==> config.mk <==
export PLATFORM = asap7
export DESIGN_NAME = mem_port_arbiter
export DESIGN_NICKNAME = d
export VERILOG_FILES = /design/src/rtl/mips_pkg.sv /design/src/rtl/arb_wdog.sv /design/src/rtl/mem_port_arbiter.sv
export SDC_FILE = /design/constraint.sdc
export NUM_CORES = 1
export LEC_CHECK = 0
export CAP_MARGIN = 10
export CORE_MARGIN = 1
export CORE_UTILIZATION = 53
export CORNER = WC
export DETAILED_ROUTE_END_ITERATION = 16
export DONT_BUFFER_PORTS = 1
export PLACE_DENSITY = 0.71
export SETUP_SLACK_MARGIN = 10.0
export SLEW_MARGIN = 20
export SYNTH_ARGS = -nofsm -noshare
export SYNTH_HDL_FRONTEND = slang
export SYNTH_SLANG_ARGS = --single-unit
==> constraint.sdc <==
# times in ps, capacitances in fF
create_clock -name clk -period 465 [get_ports clk]
set_input_delay 93 -clock clk [delete_from_list [all_inputs] [get_ports clk]]
set_output_delay 93 -clock clk [all_outputs]
set_load 1 [all_outputs]
==> src/rtl/mips_pkg.sv <==
// -----------------------------------------------------------------------------
// mips_pkg: shared constants and types for the MIPS memory-port arbiter
// Rev 1.0
// -----------------------------------------------------------------------------
`default_nettype none

package mips_pkg;

  localparam int DEF_ADDR_W = 32;
  localparam int DEF_DATA_W = 32;

  localparam logic [2:0] ST_IDLE   = 3'd0;
  localparam logic [2:0] ST_D_BUSY = 3'd1;
  localparam logic [2:0] ST_I_BUSY = 3'd2;
  localparam logic [2:0] ST_D_DONE = 3'd3;
  localparam logic [2:0] ST_I_DONE = 3'd4;
  localparam logic [2:0] ST_ERR    = 3'd5;

  typedef enum logic [2:0] {
    S_IDLE   = ST_IDLE,
    S_D_BUSY = ST_D_BUSY,
    S_I_BUSY = ST_I_BUSY,
    S_D_DONE = ST_D_DONE,
    S_I_DONE = ST_I_DONE,
    S_ERR    = ST_ERR
  } arb_state_e;

endpackage

`default_nettype wire

==> src/rtl/arb_wdog.sv <==
// -----------------------------------------------------------------------------
// arb_wdog: counts busy cycles without an ack and flags the one reaching TIMEOUT
// Rev 1.0
// -----------------------------------------------------------------------------
`default_nettype none

module arb_wdog #(
  parameter int TIMEOUT = 255
) (
  input  logic clk,
  input  logic rst,
  input  logic clear,
  input  logic count_en,
  output logic expired
);

  localparam int CNT_W = $clog2(TIMEOUT + 1);
  localparam logic [CNT_W-1:0] LAST = CNT_W'(TIMEOUT - 1);
  localparam logic [CNT_W-1:0] TOP  = CNT_W'(TIMEOUT);

  logic [CNT_W-1:0] count_q;
  logic [CNT_W-1:0] count_d;

  always_comb begin
    count_d = count_q;
    if (clear) begin
      count_d = '0;
    end else if (count_en && (count_q != TOP)) begin
      count_d = count_q + CNT_W'(1);
    end
  end

  always_ff @(posedge clk) begin
    if (rst) begin
      count_q <= '0;
    end else begin
      count_q <= count_d;
    end
  end

  // High in the busy cycle whose missing ack would bring the count to TIMEOUT
  assign expired = count_en & ~clear & (count_q == LAST);

endmodule

`default_nettype wire

==> src/rtl/mem_port_arbiter.sv <==
// -----------------------------------------------------------------------------
// mem_port_arbiter: shares one req/ack memory port between IF and MEM stages
// Rev 1.0
// -----------------------------------------------------------------------------
`default_nettype none

module mem_port_arbiter
  import mips_pkg::*;
#(
  parameter int ADDR_W  = DEF_ADDR_W,
  parameter int DATA_W  = DEF_DATA_W,
  parameter int TIMEOUT = 255
) (
  input  logic              clk,
  input  logic              rst,
  input  logic              if_req,
  input  logic [ADDR_W-1:0] if_addr,
  output logic [DATA_W-1:0] if_rdata,
  output logic              if_valid,
  input  logic              d_read,
  input  logic              d_write,
  input  logic [ADDR_W-1:0] d_addr,
  input  logic [DATA_W-1:0] d_wdata,
  output logic [DATA_W-1:0] d_rdata,
  output logic              d_valid,
  output logic              stall_mem,
  output logic              stall_if,
  output logic              mem_req,
  output logic              mem_we,
  output logic [ADDR_W-1:0] mem_addr,
  output logic [DATA_W-1:0] mem_wdata,
  input  logic              mem_ack,
  input  logic [DATA_W-1:0] mem_rdata,
  output logic              timeout_err
);

  arb_state_e        state_q, state_d;
  logic              mem_req_q, mem_req_d;
  logic              mem_we_q, mem_we_d;
  logic [ADDR_W-1:0] mem_addr_q, mem_addr_d;
  logic [DATA_W-1:0] mem_wdata_q, mem_wdata_d;
  logic [DATA_W-1:0] d_rdata_q, d_rdata_d;
  logic [DATA_W-1:0] if_rdata_q, if_rdata_d;
  logic              d_valid_q, d_valid_d;
  logic              if_valid_q, if_valid_d;
  logic              timeout_err_q, timeout_err_d;

  logic wdog_clear;
  logic wdog_count_en;
  logic wdog_expired;

  assign wdog_clear    = (state_q == S_IDLE);
  assign wdog_count_en = ((state_q == S_D_BUSY) || (state_q == S_I_BUSY)) & ~mem_ack;

  arb_wdog #(
    .TIMEOUT (TIMEOUT)
  ) u_wdog (
    .clk      (clk),
    .rst      (rst),
    .clear    (wdog_clear),
    .count_en (wdog_count_en),
    .expired  (wdog_expired)
  );

  always_comb begin
    state_d     = state_q;
    mem_we_d    = mem_we_q;
    mem_addr_d  = mem_addr_q;
    mem_wdata_d = mem_wdata_q;
    d_rdata_d   = d_rdata_q;
    if_rdata_d  = if_rdata_q;

    case (state_q)
      // Data wins a tie: it belongs to the older instruction
      S_IDLE: begin
        if (d_read | d_write) begin
          state_d     = S_D_BUSY;
          mem_addr_d  = d_addr;
          mem_wdata_d = d_wdata;
          mem_we_d    = d_write;
        end else if (if_req) begin
          state_d    = S_I_BUSY;
          mem_addr_d = if_addr;
          mem_we_d   = 1'b0;
        end
      end
      S_D_BUSY: begin
        if (mem_ack) begin
          state_d = S_D_DONE;
          if (!mem_we_q) begin
            d_rdata_d = mem_rdata;
          end
        end else if (wdog_expired) begin
          state_d = S_ERR;
        end
      end
      S_I_BUSY: begin
        if (mem_ack) begin
          state_d    = S_I_DONE;
          if_rdata_d = mem_rdata;
        end else if (wdog_expired) begin
          state_d = S_ERR;
        end
      end
      S_D_DONE: state_d = S_IDLE;
      S_I_DONE: state_d = S_IDLE;
      S_ERR:    state_d = S_ERR;
      default:  state_d = S_IDLE;
    endcase

    mem_req_d     = (state_d == S_D_BUSY) || (state_d == S_I_BUSY);
    d_valid_d     = (state_d == S_D_DONE);
    if_valid_d    = (state_d == S_I_DONE);
    timeout_err_d = (state_d == S_ERR);
  end

  always_ff @(posedge clk) begin
    if (rst) begin
      state_q       <= S_IDLE;
      mem_req_q     <= 1'b0;
      mem_we_q      <= 1'b0;
      mem_addr_q    <= '0;
      mem_wdata_q   <= '0;
      d_rdata_q     <= '0;
      if_rdata_q    <= '0;
      d_valid_q     <= 1'b0;
      if_valid_q    <= 1'b0;
      timeout_err_q <= 1'b0;
    end else begin
      state_q       <= state_d;
      mem_req_q     <= mem_req_d;
      mem_we_q      <= mem_we_d;
      mem_addr_q    <= mem_addr_d;
      mem_wdata_q   <= mem_wdata_d;
      d_rdata_q     <= d_rdata_d;
      if_rdata_q    <= if_rdata_d;
      d_valid_q     <= d_valid_d;
      if_valid_q    <= if_valid_d;
      timeout_err_q <= timeout_err_d;
    end
  end

  assign mem_req     = mem_req_q;
  assign mem_we      = mem_we_q;
  assign mem_addr    = mem_addr_q;
  assign mem_wdata   = mem_wdata_q;
  assign d_rdata     = d_rdata_q;
  assign if_rdata    = if_rdata_q;
  assign d_valid     = d_valid_q;
  assign if_valid    = if_valid_q;
  assign timeout_err = timeout_err_q;

  assign stall_mem = ((d_read | d_write) & ~d_valid_q) | (state_q == S_ERR);
  assign stall_if  = (if_req & ~if_valid_q) | stall_mem;

endmodule

`default_nettype wire
==> results of run 1 <==
==> what timing repair did <==
item                       in CTS  in global routing
gates resized for setup         1                  0
hold endpoints to repair      100                  0
setup endpoints to repair       3                  0
setup buffers                   4                  0
hold buffers                   68                  0
==> area by class of cell <==
cell class              count  area (µm²)
fillers                   879        83.2
well taps                 100        2.92
clock buffers              26        5.47
multi-input cells         382        38.0
clock inverters             4       0.365
inverters                 141        6.20
flip-flops and latches    144        42.0
repair buffers             89        7.09
==> flip-flops by register name (all words and copies together) (netlist names) <==
register / count
d_rdata: 32
d_valid: 1
if_rdata: 32
if_valid: 1
mem_addr: 32
mem_req: 1
mem_wdata: 32
mem_we: 1
state_q: 3
timeout_err: 1
u_wdog.count_q: 8
==> power groups by stage <==
| stage | clock network [µW] | logic (µW) | registers, µW |
|---|---|---|---|
| after detailed placement | 0 | 119 | 350 |
| after CTS | 310 | 130 | 340 |
| after global routing | 320 | 137 | 341 |
| after floorplan | 0 | 134 | 347 |
| final | 307 | 130 | 340 |
| after global placement | 0 | 117 | 350 |
==> cells in the final DEF (no fill, tap or decap) <==
| cell | synthesis | routed |
|---|---|---|
| BUFx2 | 186 | 78 |
| OR4x1 | 3 | 3 |
| AO32x1 | 2 | 2 |
| INVx3 | 0 | 3 |
| AND3x1 | 9 | 9 |
| OR5x1 | 3 | 3 |
| INVx6 | 0 | 1 |
| AND2x2 | 37 | 37 |
| AND4x1 | 1 | 1 |
| BUFx10 | 0 | 18 |
| XNOR2x1 | 1 | 1 |
| AOI21x1 | 1 | 1 |
| NAND2x1 | 73 | 73 |
| OA211x2 | 130 | 130 |
| DFFHQNx2 | 0 | 1 |
| BUFx24 | 0 | 3 |
| XOR2x2 | 2 | 2 |
| BUFx4f | 0 | 3 |
| INVx1 | 141 | 140 |
| OA21x2 | 2 | 2 |
| OR2x2 | 3 | 3 |
| BUFx5 | 0 | 1 |
| DFFHQNx1 | 144 | 143 |
| OAI21x1 | 4 | 4 |
| BUFx6f | 2 | 6 |
| NOR2x1 | 5 | 5 |
| BUFx4 | 0 | 1 |
| AO21x1 | 99 | 99 |
| NOR3x1 | 2 | 2 |
| INVx5 | 0 | 1 |
| BUFx3 | 2 | 5 |
| OR3x1 | 5 | 5 |
==> cells by family (layout without fill, tap and decap cells) <==
logic type	Yosys count	count (layout)	synth area share, %
flops	144	144	41.9
buf+inv	331	260	20.2
simple gates	141	141	12.6
compound gates	238	238	24.8
xor+xnor	3	3	0.495
==> routing by layer <==
layer  vias up  track usage (%)
M1        2488                -
M2        3246             19.9
M3         583             17.3
M4         171             5.49
M5           0             4.83
M6           0                0
M7           -                0
==> final timing paths <==
| check | startpoint | endpoint | depth (start not counted) |
|---|---|---|---|
| setup / recovery | state_q[0] | u_wdog.count_q[5] | 6 |
| hold reg to reg | u_wdog.count_q[7] | u_wdog.count_q[7] | 1 |
| hold / removal | rst | u_wdog.count_q[0] | 2 |
| setup reg to reg | state_q[0] | u_wdog.count_q[5] | 6 |
==> through the flow <==
step | worst slack, ps | utilization (%) | power [µW] | instance area (µm²)
3_3_place_gp | 34.1 | 49.1 | 466 | 90.9
5_1_grt | 15.2 | 55.1 | 798 | 102
2_1_floorplan | 33.2 | - | 482 | 100
3_5_place_dp | 27.3 | 49.1 | 469 | 90.9
4_1_cts | 28.2 | 55.1 | 780 | 102
6_report | 24.1 | 55.1 | 776 | 102
==> implementation parameters, run 1 <==
Parameter                              Value

Synth
  Post-synthesis instance total    around 860
  Mean cell area of the mapped netlist    about 0.12 µm²
  Prevailing post-synth register cell    DFFHQNx1
  Yosys cell types    23
  Fraction of post-synthesis cell area in the top cell type by area    41.9%
  Syn. warnings    1
  Flops & latches, synth    144
  Most instantiated cells after synthesis    BUFx2 (186), DFFHQNx1 (144), INVx1 (141)
  Syn_nets    between 900 and 1000
  Biggest area consumer among synthesized cells    DFFHQNx1
  Proportion of synthesized chip area in sequential cells    41.9%
  Async set-reset flop share out of synthesis    0%
  Ranking of synthesized cells by area    DFFHQNx1 (42%), OA211x2 (15%), BUFx2 (14%)
  Most common cell in the netlist    BUFx2
  Post-synthesis instance area    100 µm²

Worst setup path
  Data required time of the critical path    564 ps
  Data arrival time at the worst-slack endpoint    540 ps
  Nature of the critical path endpoint    flop
  Critical path start-end classification    reg -> reg
  Critical path's largest stage delay    between 80 and 90 ps
  Crit path max-delay cell type    OR5x1
  Cell breakdown of the critical path    BUFx3 -> XNOR2x1 -> OR5x1 -> OR5x1 -> XOR2x2 -> AND2x2
  Critical Path Fanout Max    4
  Worst setup slack for register-to-register paths    24 ps
  Top delay family on crit path    simple AND/OR/NAND/NOR gates
  Critical Path Source Type    flop
  Cell mode on critical path    OR5x1
  CP Buf/Inv Count    1

Floorplanning
  Die Span X    15.7 µm
  Floorplan die area    248 µm²
  Core region area    between 150 and 200 µm²
  Height of the die    15.7 µm
  Initial Util    54.1%
  Count of pins on the block boundary    269
  Number of rows created at floorplan    50

Job
  Max-cap viol count    0

Clock network
  Clock tree from TritonCTS    done
  Maximum buffer depth of the clock tree    2
  H-Tree Depth    4
  Total CTS buffers    17
  Clock transition at the register clock pins on the worst setup and hold paths after CTS    around 24 ps
  Root cell of the clock tree    BUFx4
  Latest clock arrival within the worst-skew pair    about 120 ps
  Sinks on Clock Net    around 140

Pwr
  Power share of the clock group    39.5%
  Cell internal power dissipation    588 µW
  Reported net switching power    187 µW
  Part of the power in registers    43.8%
  Fraction of power spent switching nets    24.1%
  Leakage dissipation    1.25 µW
  Proportion of power drawn by combinational gates    between 10% and 20%
  Power per standard cell area    7610 nW/µm²
  Highest ir drop seen on vdd    about 2.4 mV

GRT
  First-pass GRT wire length    3.07 mm
  Number of global-route vias before repair    6303
  GRT Residual Overflow    0
  Pin count of the biggest net entering global routing    between 60 and 70
  Aggregate global-route resource usage    9.59%

Route
  M2 WL    roughly 660 µm
  Total wire length after detailed routing    1.98 mm
  Average detailed-routed wire length per instance    2.24 µm
  First drt pass iteration count    4
  WL M4    309 µm
  Number of routed nets with antenna violations    0
  Highest routed metal layer    M5
  Routed vias/inst    between 7 and 8
  Violation count after the first detailed-route iteration    170
  Total number of vias    6488
  Detailed-routed wire length on M3    864 µm
  Remaining routing DRC violations    0

STA
  Total negative slack for setup checks    0 ps
  Tcrit/Tclk final    between 90% and 100%
  Number of setup violations in the final report    0
  Maximum clock rate    2270 MHz
  Worst Tran Pin Value    188 ps
  Time the worst path needs with I/O delays and setup    441 ps
  Final hold violations    0
  Final Max Slew Viols    0
  Setup repair after global routing missed its margin    no
  Slew Limit Headroom    41.2%
  Worst Clk Skew    8.60 ps
  Hold slack    6.61 ps

Hold path
  Path category of the worst min-delay check    in -> reg

Final layout
  Area overhead of the layout relative to synthesis    1.85%
  Final layout net count    just over 900
  Count of antenna diodes in the layout    0
  Proportion of layout cells with a drive suffix above 1    37.5%
  Number of standard cells in the layout, taps in and fillers out    886

Run status
  Outcome    finished clean

Placement
  Dpl cells    784
  Final weighted congestion of routability-driven global placement    0.566
  Sum of net half-perimeters after detailed placement    1.44 mm
  Number of buffer cells added on primary ports    0
(Power assumes the default switching activity.)
==> run 2, diff against run 1 <==
clock period = 509 ps   (was 465 ps; I/O delays follow)
==> implementation parameters, run 2 (synthesized netlist as in run 1, its figures left out) <==
Parameter                              Value

Hold path
  Path category of the worst min-delay check    in -> reg
  Startpoint of the lowest-slack hold path    rst
  End of the worst hold path    u_wdog.count_q[4]
  WHS Path Cells    2 (unchanged)

Clock network
  Maximum buffer depth of the clock tree    2 (unchanged)
  Total CTS buffers    17 (unchanged)
  Root cell of the clock tree    BUFx4
  CTS-repair resized insts    0 (-1)
  Clock tree from TritonCTS    done
  Sinks on Clock Net    144 (unchanged)
  Latest clock arrival within the worst-skew pair    123 ps (about the same)
  Clock transition at the register clock pins on the worst setup and hold paths after CTS    24 ps (about the same)
  H-Tree Depth    4 (unchanged)

Route
  Average detailed-routed wire length per instance    2.28 µm (+1.7%)
  Routed vias/inst    7.36 (+0.46%)
  First drt pass iteration count    6 (+2)
  Remaining routing DRC violations    0 (unchanged)
  Number of routed nets with antenna violations    0 (unchanged)
  Total number of vias    6525 (+0.57%)
  Detailed-routed wire length on M3    895 µm (+3.6%)
  WL M4    300 µm (-2.9%)
  Violation count after the first detailed-route iteration    195 (+15%)
  M2 WL    666 µm (+0.60%)
  Total wire length after detailed routing    2.02 mm (+1.8%)

Floorplanning
  Core region area    185 µm² (unchanged)
  Number of rows created at floorplan    50 (unchanged)
  Initial Util    54.1% (unchanged)
  Count of pins on the block boundary    269 (unchanged)
  Floorplan die area    248 µm² (unchanged)
  Height of the die    15.7 µm (unchanged)
  Die Span X    15.7 µm (unchanged)

Final layout
  Final layout net count    908 (-0.11%)
  Commonest non-fill, non-tap cells in the layout    DFFHQNx1 (143), INVx1 (140), OA211x2 (130), AO21x1 (99), BUFx2 (77)
  Commonest non-fill, non-tap cell in the layout    DFFHQNx1
  Area overhead of the layout relative to synthesis    2.18%
  Proportion of layout cells with a drive suffix above 1    37.6% (+0.079 points)
  Count of antenna diodes in the layout    0 (unchanged)
  Final core utilization    55.3% (+0.18 points)

STA
  Time the worst path needs with I/O delays and setup    480 ps
  Maximum clock rate    between 2000 and 2500 MHz
  Worst Tran Pin Value    209 ps (+21.2 ps)
  Total negative slack for setup checks    0 ps (unchanged)
  Setup repair after global routing missed its margin    no
  Number of setup violations in the final report    0 (unchanged)
  Worst Clk Skew    8.23 ps (-0.371 ps)
  Final Max Slew Viols    0 (unchanged)
  Slew Limit Headroom    34.6% (-6.6 points)
  Final hold violations    0 (unchanged)
  Tcrit/Tclk final    94.3%

Worst setup path
  Data arrival time at the worst-slack endpoint    378 ps (-162 ps)
  Logic depth of the worst register-to-register path    5 (-1)
  Data required time of the critical path    407 ps (-157 ps)
  Cell breakdown of the critical path    INVx1 -> AO32x1 -> AO21x1
  Top delay family on crit path    flip-flops
  Critical path start-end classification    reg -> out
  Critical Path Source Type    flop
  RR Endpoint    u_wdog.count_q[5]
  CP Buf/Inv Count    1 (unchanged)
  Critical path's largest stage delay    111 ps (+22 ps)
  Nature of the critical path endpoint    output port
  Critical Path Fanout Max    6 (+2)
  Origin of the critical flop-to-flop path    state_q[0]
  Crit path max-delay cell type    DFFHQNx1
  Worst setup slack for register-to-register paths    70 ps (+46 ps)

Placement
  Final weighted congestion of routability-driven global placement    0.569 (+0.49%)
  Number of buffer cells added on primary ports    0 (unchanged)
  Sum of net half-perimeters after detailed placement    1.44 mm (about the same)

Run status
  Outcome    finished clean

Pwr
  Leakage dissipation    1.25 µW (-0.27%)
  Highest ir drop seen on vdd    2.02 mV (-15%)
  Power per standard cell area    6860 nW/µm² (-9.9%)

GRT
  Pin count of the biggest net entering global routing    57 (-15%)
  Number of global-route vias before repair    6307 (+0.063%)
  First-pass GRT wire length    3.10 mm (+0.91%)
  GRT Residual Overflow    0 (unchanged)
  Aggregate global-route resource usage    9.73% (+0.15 points)

Job
  Max-cap viol count    0 (unchanged)
-- run 2: power breakdown --
part / internal, µW / switching [µW] / total, µW
clock: 161 / 112 / 273
combinational: 58.4 / 59.2 / 118
sequential: 299 / 11.1 / 310
total: 518 / 183 / 702
-- run 2: worst max path at each step --
stage / start / endpoint / cells past startpoint
after floorplan: state_q[0] / mem_req / 6
final: state_q[0] / stall_if / 3
after detailed placement: state_q[0] / u_wdog.count_q[5] / 5
after global placement: state_q[0] / u_wdog.count_q[5] / 5
after CTS: state_q[0] / stall_if / 3
after global routing: state_q[0] / stall_if / 3
-- run 2: what timing repair did --
action	4_1_cts	5_1_grt
hold buffers	66	3
setup buffers	0	0
hold endpoints to repair	98	5
-- run 2: worst register-to-register path, stage by stage (launching register included) --
cell      delay (ps)
DFFHQNx1         111
XNOR2x1           49
OR5x1             89
OR5x1             85
XOR2x2            56
AND2x2            28
-- run 2: metal layers --
layer	track usage, %	part of all wire [%]	vias to the layer above
M7	0	0	-
M4	5.24	15	168
M5	4.86	7.7	0
M6	0	0	0
M1	-	-	2489
M3	17.9	44	583
M2	20.1	33	3285
-- run 2: through the flow --
stage          hold WS [ps]  instance area, µm²  instances  setup WS, ps  power (µW)
3_5_place_dp           81.6                91.2        786          74.1         429
5_1_grt                10.5                 102        887          11.6         721
4_1_cts              0.0318                 102        884          24.4         705
3_3_place_gp           77.3                91.2        786          77.9         427
6_report               19.3                 102        887          29.1         702
2_1_floorplan          74.5                 100        857          77.2         440
-- run 2: final cells by class --
type,instances,area (µm²)
clock buffer,22,4.68
clock inverter,10,1.44
fill,902,82.8
inverter,141,6.20
multi-input combinational,382,38.0
sequential,144,42.0
tap,100,2.92
timing repair buffer,88,7.13
==> run 3, diff against run 2 <==
==> constraint.sdc (replaced) <==
# times in ps, capacitances in fF
create_clock -name clk -period 509 [get_ports clk]
set_input_delay 50.9 -clock clk [delete_from_list [all_inputs] [get_ports clk]]
set_output_delay 50.9 -clock clk [all_outputs]
set_load 1 [all_outputs]
==> implementation parameters, run 3 (synthesized netlist as in run 1, its figures left out) <==
Parameter                              Value

Route
  Violation count after the first detailed-route iteration    209 (+7.2%)
  Remaining routing DRC violations    0 (unchanged)
  Total number of vias    7457 (+14%)
  First drt pass iteration count    4 (-2)
  Total wire length after detailed routing    2.25 mm (+12%)
  Number of routed nets with antenna violations    0 (unchanged)
  Routed vias/inst    7.03 (-4.5%)
  Average detailed-routed wire length per instance    2.12 µm (-6.7%)

Worst setup path
  Cell mode on critical path    NAND2x1
  Data arrival time at the worst-slack endpoint    575 ps (+197 ps)
  Nature of the critical path endpoint    flop
  Cell breakdown of the critical path    NAND2x1 -> OR3x1 -> BUFx5 -> NAND2x1 -> OA211x2 -> BUFx2
  Data required time of the critical path    622 ps (+215 ps)
  Critical path's largest stage delay    110 ps (about the same)
  Critical Path Fanout Max    19 (+13)
  RR Endpoint    if_rdata[30]
  Origin of the critical flop-to-flop path    state_q[2]
  CP Buf/Inv Count    2 (+1)
  Critical path start-end classification    reg -> reg
  Crit path max-delay cell type    DFFHQNx1
  Worst setup slack for register-to-register paths    47 ps (-23 ps)
  Critical Path Source Type    flop
  Logic depth of the worst register-to-register path    6 (+1)
  Top delay family on crit path    simple AND/OR/NAND/NOR gates

Floorplanning
  Height of the die    15.7 µm (unchanged)
  Initial Util    54.1% (unchanged)
  Floorplan die area    248 µm² (unchanged)
  Count of pins on the block boundary    269 (unchanged)
  Number of rows created at floorplan    50 (unchanged)
  Core region area    185 µm² (unchanged)
  Die Span X    15.7 µm (unchanged)

Final layout
  Fill cell count    810 (-10%)
  Sequential cell area    42.0 µm² (unchanged)
  Commonest non-fill, non-tap cell in the layout    BUFx2
  Proportion of layout cells with a drive suffix above 1    48.9% (+11 points)
  Final core utilization    61.6% (+6.3 points)
  Final layout net count    1083 (+19%)
  Area taken by multi-input logic gates    38.0 µm² (unchanged)
  Count of antenna diodes in the layout    0 (unchanged)
  Commonest non-fill, non-tap cells in the layout    BUFx2 (256), DFFHQNx1 (143), INVx1 (140), OA211x2 (130), AO21x1 (99)
  Area overhead of the layout relative to synthesis    13.9%

GRT
  Fraction of M3 tracks used by global routing    19.8% (+1.9 points)
  Pin count of the biggest net entering global routing    68 (+19%)
  Most crowded layer after global routing    M2
  GRT Residual Overflow    0 (unchanged)
  M4 Resource Use GR    5.84% (+0.61 points)
  M2 usage    19.9% (-0.19 points)
  Aggregate global-route resource usage    10.1% (+0.39 points)
  Number of global-route vias before repair    6827 (+8.2%)
  First-pass GRT wire length    3.26 mm (+5.0%)

Placement
  Sum of net half-perimeters after detailed placement    1.41 mm (-2.0%)
  Number of buffer cells added on primary ports    0 (unchanged)
  Final weighted congestion of routability-driven global placement    0.573 (+0.77%)

Hold path
  End of the worst hold path    mem_addr[20]
  Path category of the worst min-delay check    in -> reg
  Startpoint of the lowest-slack hold path    if_addr[20]
  WHS Path Cells    3 (+1)

Pwr
  Highest ir drop seen on vdd    2.35 mV (+16%)
  Leakage dissipation    1.45 µW (+16%)
  Power per standard cell area    6270 nW/µm² (-8.6%)

Clock network
  Clock tree from TritonCTS    done
  Total CTS buffers    17 (unchanged)
  Root cell of the clock tree    BUFx4
  Sinks on Clock Net    144 (unchanged)
  Latest clock arrival within the worst-skew pair    121 ps (-2 ps)
  H-Tree Depth    4 (unchanged)
  Maximum buffer depth of the clock tree    2 (unchanged)
  Setup fix buffers added after clock tree synthesis    0 (unchanged)
  Clock transition at the register clock pins on the worst setup and hold paths after CTS    24 ps (about the same)

STA
  Tcrit/Tclk final    90.8% (-3.5 points)
  Slew Limit Headroom    32.3% (-2.2 points)
  Total negative slack for setup checks    0 ps (unchanged)
  Setup repair after global routing missed its margin    no
  Hold slack    6.73 ps (-12.6 ps)
  Number of setup violations in the final report    0 (unchanged)
  Worst Clk Skew    7.62 ps (-0.616 ps)
  Time the worst path needs with I/O delays and setup    462 ps (-17.9 ps)
  Final hold violations    0 (unchanged)
  Final Max Slew Viols    0 (unchanged)
  Worst Tran Pin Value    217 ps (+7.19 ps)
  Maximum clock rate    2160 MHz (+3.9%)

Job
  Max-cap viol count    0 (unchanged)

Run status
  Outcome    finished clean
==> run 3: cell count changes in the layout (fill, tap and decap cells not counted), moves of 2 or more <==
cell / delta
BUFx3: +4
BUFx6f: -6
INVx6: -3
INVx3: +2
BUFx2: +179
CKINVDCx5p33: -2
==> run 3: where the power goes <==
group | internal (µW) | leakage, µW | switching (µW) | total [µW]
Combinational | 75.7 | 0.949 | 66.3 | 143
Clock | 160 | 0.108 | 101 | 261
Sequential | 299 | 0.391 | 11.6 | 311
==> run 3: worst max-delay path by stage <==
| stage | startpoint | end | slack, ps | cells after the start |
|---|---|---|---|---|
| final | state_q[2] | if_rdata[30] | 47 | 6 |
| after detailed placement | state_q[1] | u_wdog.count_q[5] | 60 | 5 |
| after floorplan | state_q[0] | mem_req | 77 | 6 |
| after global placement | state_q[1] | u_wdog.count_q[5] | 65 | 5 |
| after CTS | state_q[1] | u_wdog.count_q[5] | 59 | 5 |
| after global routing | state_q[1] | u_wdog.count_q[7] | 34 | 5 |
==> run 3: area by class of cell <==
cell class	count	area share, %
inverter	141	5.43
sequential	144	36.8
tap	100	2.56
clock inverter	6	0.435
clock buffer	25	4.30
timing repair buffer	263	17.1
multi-input combinational	382	33.3
==> run 3: metal layers <==
| metal | wire length, µm | part of all wire, % |
|---|---|---|
| M2 | 722 | 32 |
| M3 | 1060 | 47 |
| M4 | 329 | 15 |
| M5 | 141 | 6.3 |
| M6 | 0 | 0 |
| M7 | 0 | 0 |
==> run 3: repair_timing <==
item,4_1_cts,5_1_grt
hold buffers,163,87
endpoints found under the hold margin,143,74
gates resized for setup,0,0
==> run 3: through the flow <==
step / setup slack (ps) / power [µW] / cells / cell area (µm²)
3_5_place_dp: 59.6 / 427 / 780 / 90.4
4_1_cts: 58.6 / 704 / 974 / 108
2_1_floorplan: 77.2 / 440 / 857 / 100
5_1_grt: 33.6 / 733 / 1061 / 114
6_report: 46.9 / 715 / 1061 / 114
3_3_place_gp: 65.1 / 425 / 780 / 90.4
==> run 3: worst reg2reg max path, stage by stage (launching register included) <==
cell and delay (ps):
DFFHQNx1 110, NAND2x1 44, OR3x1 97, BUFx5 92, NAND2x1 26, OA211x2 55
BUFx2 31
